**src/rtl/lv_wdg_pkg.sv**
```systemverilog
// Shared types and default sizing for the LV watchdog / HV-link scan engine.
package lv_wdg_pkg;

  typedef enum logic [1:0] {
    SCAN_IDLE,
    SCAN_GAP,
    SCAN_REQ,
    SCAN_WAIT
  } scan_state_t;

  localparam int DEF_PRESCALE  = 64;
  localparam int DEF_SCAN_PRD  = 1000;
  localparam int DEF_ACK_TMO   = 200;
  localparam int DEF_RETRY_MAX = 3;

  // Width of the debug retry readback port
  localparam int RETRY_W = 2;

  // Bits needed for a counter running 0..n-1, never less than one bit
  function automatic int cnt_w(input int n);
    return (n > 1) ? $clog2(n) : 1;
  endfunction

  localparam int DEF_PRE_W = cnt_w(DEF_PRESCALE);
  localparam int DEF_GAP_W = cnt_w(DEF_SCAN_PRD);
  localparam int DEF_ACK_W = cnt_w(DEF_ACK_TMO);

endpackage

```
**src/rtl/lv_owt_scan_ctrl.sv**
```systemverilog
// Periodic OWT scan sequencer: gap timer, request/ack handshake, ack timeout
// and consecutive-failure retry counter. Flags a link failure for one cycle.
module lv_owt_scan_ctrl
  import lv_wdg_pkg::*;
#(
  parameter int SCAN_PRD  = DEF_SCAN_PRD,
  parameter int ACK_TMO   = DEF_ACK_TMO,
  parameter int RETRY_MAX = DEF_RETRY_MAX
) (
  input  logic               i_clk,
  input  logic               i_rst_n,
  input  logic               en,
  input  logic               ack,
  input  logic               crc_ok,
  output logic               scan_req,
  output logic [RETRY_W-1:0] retry_cnt,
  output logic               link_fail
);

  localparam int GAP_W = cnt_w(SCAN_PRD);
  localparam int ACK_W = cnt_w(ACK_TMO);
  localparam logic [GAP_W-1:0]   GAP_LAST   = GAP_W'(SCAN_PRD - 1);
  localparam logic [GAP_W-1:0]   GAP_FIRST  = GAP_W'(1);
  localparam logic [ACK_W-1:0]   ACK_LAST   = ACK_W'(ACK_TMO - 1);
  localparam logic [RETRY_W-1:0] RETRY_LAST = RETRY_W'(RETRY_MAX - 1);

  scan_state_t        state, state_nx;
  logic [GAP_W-1:0]   gap_cnt, gap_nx;
  logic [ACK_W-1:0]   ack_tmr, ack_nx;
  logic [RETRY_W-1:0] retry_q, retry_nx;
  logic               req_q;

  always_ff @(posedge i_clk or negedge i_rst_n) begin
    if (!i_rst_n) begin
      state   <= SCAN_IDLE;
      gap_cnt <= '0;
      ack_tmr <= '0;
      retry_q <= '0;
      req_q   <= 1'b0;
    end else begin
      state   <= state_nx;
      gap_cnt <= gap_nx;
      ack_tmr <= ack_nx;
      retry_q <= retry_nx;
      req_q   <= (state_nx == SCAN_WAIT);
    end
  end

  always_comb begin
    state_nx  = state;
    gap_nx    = gap_cnt;
    ack_nx    = ack_tmr;
    retry_nx  = retry_q;
    link_fail = 1'b0;
    if (!en) begin
      state_nx = SCAN_IDLE;
      gap_nx   = '0;
      ack_nx   = '0;
      retry_nx = '0;
    end else begin
      unique case (state)
        // The enable cycle itself counts as the first gap cycle
        SCAN_IDLE: begin
          state_nx = SCAN_GAP;
          gap_nx   = GAP_FIRST;
        end
        SCAN_GAP: begin
          if (gap_cnt >= GAP_LAST) begin
            state_nx = SCAN_REQ;
            gap_nx   = '0;
          end else begin
            gap_nx = gap_cnt + GAP_W'(1);
          end
        end
        SCAN_REQ: begin
          state_nx = SCAN_WAIT;
          ack_nx   = '0;
        end
        // A good ack takes priority over an ack timeout in the same cycle
        SCAN_WAIT: begin
          if (ack && crc_ok) begin
            retry_nx = '0;
            state_nx = SCAN_GAP;
            gap_nx   = '0;
          end else if (ack || (ack_tmr == ACK_LAST)) begin
            if (retry_q == RETRY_LAST) begin
              link_fail = 1'b1;
              retry_nx  = '0;
              state_nx  = SCAN_GAP;
              gap_nx    = '0;
            end else begin
              retry_nx = retry_q + RETRY_W'(1);
              state_nx = SCAN_REQ;
            end
          end else begin
            ack_nx = ack_tmr + ACK_W'(1);
          end
        end
        default: state_nx = SCAN_IDLE;
      endcase
    end
  end

  assign scan_req  = req_q;
  assign retry_cnt = retry_q;

endmodule

```
**src/rtl/lv_wdg_scan.sv**
```systemverilog
// LV watchdog and HV-link scan engine: watchdog counters, sticky error flags.
// Define LV_WDG_WINDOW_EN to reject refreshes arriving in the early window.
module lv_wdg_scan
  import lv_wdg_pkg::*;
#(
  parameter int PRESCALE  = DEF_PRESCALE,
  parameter int WDG_CFG_W = 8,
  parameter int SCAN_PRD  = DEF_SCAN_PRD,
  parameter int ACK_TMO   = DEF_ACK_TMO,
  parameter int RETRY_MAX = DEF_RETRY_MAX
) (
  input  logic                 i_clk,
  input  logic                 i_rst_n,
  input  logic                 i_wdg_scan_en,
  input  logic [WDG_CFG_W-1:0] i_reg_wdg_tmo_cfg,
  input  logic                 i_spi_wdg_rfsh,
  input  logic                 i_reg_wdg_err_clr,
  input  logic                 i_reg_owt_err_clr,
  output logic                 o_scan_req,
  input  logic                 i_scan_ack,
  input  logic                 i_scan_crc_ok,
  output logic                 o_wdg_tmo_err,
  output logic                 o_owt_com_err,
  output logic [RETRY_W-1:0]   o_retry_cnt
);

  localparam int PRE_W = cnt_w(PRESCALE);
  localparam logic [PRE_W-1:0] PRE_LAST = PRE_W'(PRESCALE - 1);

  logic [PRE_W-1:0]     pre_cnt, pre_nx;
  logic [WDG_CFG_W-1:0] tick_cnt, tick_nx;
  logic                 wdg_run, wdg_set, link_fail;
  logic                 wdg_err_q, owt_err_q;

  assign wdg_run = i_wdg_scan_en && (i_reg_wdg_tmo_cfg != '0);

  always_ff @(posedge i_clk or negedge i_rst_n) begin
    if (!i_rst_n) begin
      pre_cnt  <= '0;
      tick_cnt <= '0;
    end else begin
      pre_cnt  <= pre_nx;
      tick_cnt <= tick_nx;
    end
  end

  // Refresh is checked before the terminal count so it always wins the tie
  always_comb begin
    pre_nx  = pre_cnt;
    tick_nx = tick_cnt;
    wdg_set = 1'b0;
    if (!wdg_run) begin
      pre_nx  = '0;
      tick_nx = '0;
    end else if (i_spi_wdg_rfsh) begin
      pre_nx  = '0;
      tick_nx = '0;
`ifdef LV_WDG_WINDOW_EN
      wdg_set = (tick_cnt < (i_reg_wdg_tmo_cfg >> 1));
`endif
    end else if (tick_cnt == i_reg_wdg_tmo_cfg) begin
      wdg_set = 1'b1;
      pre_nx  = '0;
      tick_nx = '0;
    end else if (pre_cnt == PRE_LAST) begin
      pre_nx  = '0;
      tick_nx = tick_cnt + WDG_CFG_W'(1);
    end else begin
      pre_nx = pre_cnt + PRE_W'(1);
    end
  end

  // Sticky flags survive enable drop; a set beats a clear in the same cycle
  always_ff @(posedge i_clk or negedge i_rst_n) begin
    if (!i_rst_n) begin
      wdg_err_q <= 1'b0;
      owt_err_q <= 1'b0;
    end else begin
      if (wdg_set) wdg_err_q <= 1'b1;
      else if (i_reg_wdg_err_clr) wdg_err_q <= 1'b0;
      if (link_fail) owt_err_q <= 1'b1;
      else if (i_reg_owt_err_clr) owt_err_q <= 1'b0;
    end
  end

  lv_owt_scan_ctrl #(
    .SCAN_PRD  (SCAN_PRD),
    .ACK_TMO   (ACK_TMO),
    .RETRY_MAX (RETRY_MAX)
  ) u_scan (
    .i_clk     (i_clk),
    .i_rst_n   (i_rst_n),
    .en        (i_wdg_scan_en),
    .ack       (i_scan_ack),
    .crc_ok    (i_scan_crc_ok),
    .scan_req  (o_scan_req),
    .retry_cnt (o_retry_cnt),
    .link_fail (link_fail)
  );

  assign o_wdg_tmo_err = wdg_err_q;
  assign o_owt_com_err = owt_err_q;

endmodule

```
**config.mk**
```make
export PLATFORM = ihp-sg13g2
export DESIGN_NAME = lv_wdg_scan
export DESIGN_NICKNAME = d
export VERILOG_FILES = /design/src/rtl/lv_wdg_pkg.sv /design/src/rtl/lv_owt_scan_ctrl.sv /design/src/rtl/lv_wdg_scan.sv
export SDC_FILE = /design/constraint.sdc
export NUM_CORES = 1
export LEC_CHECK = 0
export BUFFER_PORTS_ARGS = -buffer_cell sg13g2_buf_2
export CAP_MARGIN = 20
export CELL_PAD_IN_SITES_DETAIL_PLACEMENT = 1
export CELL_PAD_IN_SITES_GLOBAL_PLACEMENT = 2
export CORE_ASPECT_RATIO = 0.7
export CORE_MARGIN = 20
export CORE_UTILIZATION = 40
export CTS_BUF_LIST = sg13g2_buf_4 sg13g2_buf_8
export CTS_CLUSTER_DIAMETER = 50
export DETAILED_ROUTE_END_ITERATION = 10
export PLACE_DENSITY_LB_ADDON = 0.1
export SETUP_SLACK_MARGIN = 0.1
export SYNTH_ARGS = -nofsm -noshare
export SYNTH_HDL_FRONTEND = slang
export SYNTH_SLANG_ARGS = --single-unit
```
**constraint.sdc**
```tcl
create_clock -name i_clk -period 2.9 [get_ports i_clk]
set_input_delay 0.435 -clock i_clk [delete_from_list [all_inputs] [get_ports i_clk]]
set_output_delay 0.435 -clock i_clk [all_outputs]
set_load 0.005 [all_outputs]
```
==> metrics.md, run 1 <==
| Metric | Value |
|---|---|
| Outcome | `complete, no violations` |
| Initial DRT Pass Iterations | `4` |
| Largest net degree at the start of global routing | `9` |
| Net Count, Synth | `256` |
| Full die area | `19200 µm²` |
| Die outline width | `157 µm` |
| CP max-delay cell | `a221oi_1` |
| # rows | `21` |
| Clk sinks | `39` |
| Fillers | `659` |
| Startpoint types | `flop` |
| Vias in the first global route | `1917` |
| Routed via count | `1773` |
| Remaining global-route overflow | `0` |
| Die Y | `122 µm` |
| Pint | `0.860 mW` |
| Remaining antenna violation count | `0` |
| CTS tree | `built` |
| Combinational fraction of design power | `0.041` |
| TNS Setup | `0 ns` |
| Share of layout cells above drive strength 1 | `0.113` |
| Core box area | `9300 µm²` |
| Sequential Power Share | `0.725` |
| WL final | `7.13 mm` |
| Post-cts hold buffer count | `0` |
| DP HPWL | `5.42 mm` |
| Post-CTS Setup Inserts | `0` |
| Pre-CTS setup slack | `1.25 ns` |
| Final non-filler cell total | `275` |
| Netlist Area Pre-Place | `3860 µm²` |
| Post-CTS Resized | `0` |
| Final #Nets | `292` |
| Clock root cell | `buf_4` |
| Gr usage total | `0.0547` |
| CTS Buffer Depth | `2` |
| Worst path cell trace | `nand2_2 -> or4_1 -> a221oi_1 -> buf_1 -> nand3_1 -> a22oi_1` |
| Sw power | `0.150 mW` |
| Worst setup margin | `1.28 ns` |
| RSZ-0062 raised after global routing | `no` |
| Clk pin slew, worst setup/hold paths | `0.04 ns` |
| Fmax | `617 MHz` |
| Multi-input gate area | `1800 µm²` |
| Clock share of power | `0.234` |
| Critical Path Max Stage Delay | `0.39 ns` |
| R2R Setup Slk | `1.28 ns` |
| Register area share after synthesis | `0.496` |
| Synth Instances | `240` |
| Tap cell count | `0` |
| WS Path Type | `flop to flop` |
| Final hold slack | `0.290 ns` |
| Global-route wire length before repair | `11.7 mm` |
| Placed Area | `4070 µm²` |
| Max-fanout violation count | `0` |
| Placed Cells | `265` |
| Sw frac | `0.149` |
| Area added between synthesis and finish | `8.99%` |
| Worst endpoint required time | `3.00 ns` |
| Kind of cell adding the most delay to the critical path | `simple AND/OR/NAND/NOR gates` |
| Max-slew violation count | `0` |
| Leakage | `306 nW` |
| #FFs+latches synth | `39` |
| Setup-failing EPs final | `0` |
| # H-tree levels | `3` |
| Worst-margin pin slew | `0.410 ns` |
| Register area | `1910 µm²` |
| Setup crit end kind | `flop` |
| Power density cells | `241 nW/µm²` |
| Placer Congestion | `0.461` |
| Fin Clk Skew | `0.00506 ns` |
| Port bufs | `20` |
| Starting DRC count in detailed routing | `57` |
| CP Data Arrival Time | `1.72 ns` |
| Syn_area_per_cell | `16.1 µm²` |
| I/O pin count | `21` |
| Wire per inst | `25.9 µm` |
| Rel. slew slack | `0.837` |
| Synth cell types | `29` |
| Starting Density | `0.415` |
| Crit path max fanout | `7` |
| DRC viols | `0` |
| Peak supply drop | `3.02 mV` |
| Antenna violations before repair | `0` |
| Hold WC Path Type | `flop to flop` |
| Number of synthesis warnings | `1` |
| Vias per cell | `6.45` |
| CP bufs+invs | `1` |
| MaxCap Viol Count | `0` |
| CTS buffer count | `9` |
| Final instance area | `4200 µm²` |
| Final Critical Period | `1.62 ns` |
| # diodes | `0` |
| Worst-skew pair later-pin latency | `0.23 ns` |
| Fin crit share | `0.559` |
| Fin. Hold Viols | `0` |
-- power groups by stage --
stage                     clock, mW  sequential [mW]  combinational, mW
after detailed placement          0            0.742             0.0417
after CTS                     0.245            0.732             0.0419
final                         0.236            0.733             0.0415
after global routing          0.265            0.732             0.0462
after global placement            0            0.742             0.0419
after floorplan                   0            0.741             0.0194
-- metrics by stage --
step,utilization,total power [mW]
global route,0.452,1.04
floorplan,-,0.760
global placement,0.437,0.784
CTS,0.452,1.02
finish,0.452,1.01
detailed placement,0.437,0.783
-- cell usage in the layout, fill, tap and decap left out, types with 4 or more instances in the layout --
master	n
buf_1	13
xnor2_1	5
o21ai_1	22
inv_1	15
buf_2	20
nand3_1	6
and2_1	6
buf_4	9
nor3_1	8
a22oi_1	4
a21oi_1	13
nand2b_1	9
nor2_1	26
nor2b_1	4
nor4_1	5
a21o_1	4
xor2_1	18
nand2_1	22
dfrbpq_1	39
and4_1	4
nand4_1	8
-- final timing paths --
path,start,end,depth (start not counted)
min in group asynchronous,i_rst_n,pre_cnt[4],1
worst min register to register,o_wdg_tmo_err,o_wdg_tmo_err,2
worst max register to register,u_scan.ack_tmr[0],u_scan.gap_cnt[9],6
worst max-delay path,u_scan.ack_tmr[0],u_scan.gap_cnt[9],6
worst min-delay path,o_wdg_tmo_err,o_wdg_tmo_err,2
max in group asynchronous,i_rst_n,tick_cnt[3],4
-- cells by family (layout without fill, tap and decap cells) --
group | after synthesis | after routing | share of synthesized area
flip-flops | 39 | 39 | 0.496
multiplexers | 3 | 3 | 0.0146
AO/OA/AOI/OAI | 45 | 45 | 0.114
buffers and inverters | 22 | 57 | 0.0367
XOR/XNOR | 23 | 23 | 0.0866
AND/OR/NAND/NOR | 108 | 108 | 0.252
-- metal layers --
layer,up-vias,wire length (µm),GRT usage
Metal1,926,-,-
Metal2,843,3570,0.125
Metal3,4,3550,0.0971
Metal4,0,7,0
Metal5,-,0,0
-- area by class of cell --
type / count / share of cell area
flip-flops and latches: 39 / 0.455
multi-input cells: 179 / 0.429
repair buffers: 33 / 0.0656
clock buffers: 9 / 0.0311
inverters: 14 / 0.0181
clock inverters: 1 / 0.00130
-- worst min-delay path, cell delays in order (launching register included) --
cell	delay, ns
dfrbpq_1	0.18
nand2b_1	0.04
o21ai_1	0.04
-- flip-flops by register name (all words and copies together), names as in the netlist --
register	cells
u_scan.retry_cnt	2
pre_cnt	6
u_scan.gap_cnt	10
u_scan.state	2
tick_cnt	8
u_scan.scan_req	1
o_wdg_tmo_err	1
o_owt_com_err	1
u_scan.ack_tmr	8
-- cells in the mapped netlist --
master    number  share of area
dfrbpq_1      39           0.50
nand2_2        1         0.0028
a21o_1         4          0.013
nor4_1         5          0.014
a22oi_1        4          0.011
buf_1          7          0.013
nand2_1       22          0.041
and3_1         3         0.0099
and4_1         4          0.015
nand4_1        8          0.023
inv_1         14          0.020
buf_4          1         0.0038
nand3_1        6          0.014
and2_1         6          0.014
nor2_1        26          0.049
a221oi_1       2         0.0075
or2_1          1         0.0024
o21ai_1       22          0.052
xor2_1        18          0.068
mux2_1         2         0.0094
or4_1          2         0.0075
xnor2_1        5          0.019
nor3_1         8          0.019
nor2b_1        4         0.0094
nand3b_1       2         0.0066
a21oi_1       13          0.031
or3_1          1         0.0033
nand2b_1       9          0.021
mux2_2         1         0.0052
No activity file was read; power rests on OpenSTA's default activity.
==> run 2: changes to the inputs <==
- ABC_AREA: default -> 1
- CORE_UTILIZATION: 40 -> 39
- clock period: 2.9 -> 1.7 ns (I/O delays scaled with it)
==> metrics.md, run 2 <==
| Metric | Value |
|---|---|
| Setup crit end kind | `flop` |
| Wire per inst | `21.9 µm (-15%)` |
| Fmax | `807 MHz (+31%)` |
| CTS buffer count | `9 (unchanged)` |
| Max reg flops | `10 (unchanged)` |
| Remaining antenna violation count | `0 (unchanged)` |
| #FFs+latches synth | `39 (unchanged)` |
| Fin Clk Skew | `0.00426 ns (-0.000794 ns)` |
| Pint | `1.48 mW (+72%)` |
| Worst-skew pair later-pin latency | `0.22 ns (about the same)` |
| Fin crit share | `0.729 (+0.170)` |
| Startpoint types | `flop` |
| Cell taking the most area after synthesis | `dfrbpq_1` |
| Leakage | `313 nW (+2.2%)` |
| Fin. Hold Viols | `0 (unchanged)` |
| Die outline width | `160 µm (+1.7%)` |
| CP Data Arrival Time | `1.34 ns (-0.38 ns)` |
| Clock share of power | `0.229 (-0.005)` |
| Sw power | `0.261 mW (+74%)` |
| Vias per cell | `5.68 (-12%)` |
| Worst-margin pin slew | `0.256 ns (-0.153 ns)` |
| Largest Register | `u_scan.gap_cnt` |
| Gr usage total | `0.0488 (-0.00589)` |
| Rel. slew slack | `0.898 (+0.0612)` |
| Core box area | `9490 µm² (+2.0%)` |
| Synth Instances | `270 (+13%)` |
| Register area share after synthesis | `0.485 (-0.0103)` |
| Final Critical Period | `1.24 ns (-0.382 ns)` |
| Post-CTS Setup Inserts | `0 (unchanged)` |
| Share of layout cells above drive strength 1 | `0.176 (+0.0632)` |
| Post-CTS Resized | `0 (unchanged)` |
| DP HPWL | `5.32 mm (-1.9%)` |
| Wl on Metal2 | `3.37 mm (-5.7%)` |
| Clk sinks | `39 (unchanged)` |
| Metal3 wire len | `3.33 mm (-6.2%)` |
| Full die area | `19900 µm² (+3.3%)` |
| Remaining global-route overflow | `0 (unchanged)` |
| Reg-to-reg startpoint | `u_scan.ack_tmr[0]` |
| Ys flop type | `dfrbpq_1` |
| Die Y | `124 µm (+1.6%)` |
| # H-tree levels | `3 (unchanged)` |
| Vias in the first global route | `1985 (+3.5%)` |
| Post-cts hold buffer count | `0 (unchanged)` |
| Register area | `1910 µm² (unchanged)` |
| Crit path max fanout | `8 (+1)` |
| Sw frac | `0.150 (+0.00135)` |
| WL final | `6.74 mm (-5.6%)` |
| CTS Buffer Depth | `2 (unchanged)` |
| CTS tree | `built` |
| WS Path Type | `flop to flop` |
| Most common cell after layout, fill and taps aside | `nand2_1` |
| Power density cells | `408 nW/µm² (+70%)` |
| DRC viols | `0 (unchanged)` |
| Top post-synthesis cells by area | `dfrbpq_1 49%, nand2_1 9.4%, o21ai_1 5.8%, nor2_1 5.2%, inv_1 4.6%` |
| Starting Density | `0.415 (about the same)` |
| Largest registers | `u_scan.gap_cnt: 10 flops, tick_cnt: 8 flops, u_scan.ack_tmr: 8 flops` |
| Hold path depth | `2 (unchanged)` |
| I/O pin count | `21 (unchanged)` |
| Worst endpoint required time | `1.80 ns (-1.20 ns)` |
| Clk pin slew, worst setup/hold paths | `0.04 ns (about the same)` |
| Fillers | `686 (+4.1%)` |
| Most numerous cell in the Yosys netlist | `nand2_1` |
| # diodes | `0 (unchanged)` |
| Synth cell types | `24 (-17%)` |
| Peak supply drop | `5.13 mV (+70%)` |
| Largest net degree at the start of global routing | `9 (unchanged)` |
| Sequential Power Share | `0.724 (about the same)` |
| Placer Congestion | `0.498 (+8.1%)` |
| Port bufs | `20 (unchanged)` |
| Yosys top cell area share | `0.485 (-0.0103)` |
| R2R Setup Slk | `0.46 ns (-0.82 ns)` |
| # rows | `21 (unchanged)` |
| Hold WC Path Type | `primary input to flop` |
| Antenna violations before repair | `0 (unchanged)` |
| CP startpoint | `u_scan.ack_tmr[0]` |
| MaxCap Viol Count | `0 (unchanged)` |
| Area added between synthesis and finish | `8.39%` |
| Reg2reg path depth | `9 (+3)` |
| Syn_area_per_cell | `14.6 µm² (-9.2%)` |
| Number of synthesis warnings | `1 (unchanged)` |
| Final #Nets | `324 (+11%)` |
| Routed via count | `1744 (-1.6%)` |
| Max-slew violation count | `0 (unchanged)` |
| TNS Setup | `0 ns (unchanged)` |
| Clock root cell | `buf_4` |
| Initial DRT Pass Iterations | `4 (unchanged)` |
| Top cells by count, synth | `51 x nand2_1, 39 x dfrbpq_1, 33 x inv_1, 28 x nor2_1, 25 x o21ai_1` |
| RSZ-0062 raised after global routing | `no` |
| Outcome | `complete, no violations` |
| Routed wl Metal4 | `33 µm (+370%)` |
| Netlist Area Pre-Place | `3940 µm² (+2.1%)` |
| Combinational fraction of design power | `0.047 (+0.006)` |
| Starting DRC count in detailed routing | `59 (+3.5%)` |
| HP Start | `i_reg_owt_err_clr` |
| Post-layout util | `0.450 (-0.00219)` |
| Net Count, Synth | `286 (+12%)` |
| Max-fanout violation count | `0 (unchanged)` |
| Tap cell count | `0 (unchanged)` |
| Global-route wire length before repair | `11.2 mm (-4.9%)` |
| Most frequent cells in the layout | `51 x nand2_1, 39 x dfrbpq_1, 34 x inv_1` |
| Multi-input gate area | `1750 µm² (-3.0%)` |
| Setup-failing EPs final | `0 (unchanged)` |
[run 2: cell types whose count changed after synthesis, sizes merged, moves of 6 or more]
cell    before  now
nand2       23   61
xor2        18    6
nand2b       9    3
nand4        8    2
inv         14   37
nor3         8   18
a21oi       13    7
nand3        6   18
[run 2: cell families (layout without fill, tap and decap cells)]
family | after synthesis | count (layout) | synth area share
xor+xnor | 16 | 16 | 0.0590
compound gates | 32 | 32 | 0.0779
buf+inv | 40 | 77 | 0.0705
simple gates | 143 | 143 | 0.307
flops | 39 | 39 | 0.485
[run 2: power by group through the flow]
stage	clock network [mW]	registers (mW)	logic (mW)
after floorplan	0	1.27	0.0417
after global placement	0	1.27	0.0814
after detailed placement	0	1.28	0.0829
after CTS	0.412	1.26	0.0836
after global routing	0.448	1.26	0.0930
final	0.399	1.26	0.0822
[run 2: final timing paths]
| check | end |
|---|---|
| max in group asynchronous | pre_cnt[2] |
| setup reg to reg | u_scan.ack_tmr[3] |
| setup / recovery | u_scan.ack_tmr[3] |
| hold reg to reg | pre_cnt[0] |
| min in group asynchronous | u_scan.gap_cnt[5] |
| hold / removal | o_owt_com_err |
[run 2: metrics by stage]
stage,hold slack [ns],power [mW],setup WS (ns),instances,instance area (µm²)
3_5_place_dp,0.275,1.36,0.471,297,4130
6_report,0.170,1.74,0.461,307,4270
3_3_place_gp,0.279,1.36,0.502,297,4130
2_1_floorplan,0.259,1.32,0.733,270,3940
5_1_grt,0.145,1.80,0.323,307,4270
4_1_cts,0.159,1.76,0.453,307,4270
[run 2: final cells by class]
type | count | area share
clock buffer | 9 | 0.0306
sequential | 39 | 0.448
clock inverter | 1 | 0.00128
multi-input combinational | 191 | 0.410
inverter | 37 | 0.0506
timing repair buffer | 30 | 0.0599
[run 2: layer usage]
layer,vias up,track usage,share of wire
Metal1,970,-,-
Metal2,762,0.109,0.50
Metal3,12,0.0880,0.49
Metal4,0,0,0.0049
Metal5,-,0,0
[run 2: worst max-delay path: stages, from the launching register on]
cell	delay, ns
dfrbpq_1	0.25
nand2_2	0.08
nor3_1	0.12
nand2_2	0.09
nand2_2	0.06
nand2_2	0.06
a21oi_2	0.13
buf_1	0.20
nand2_1	0.08
o21ai_1	0.04
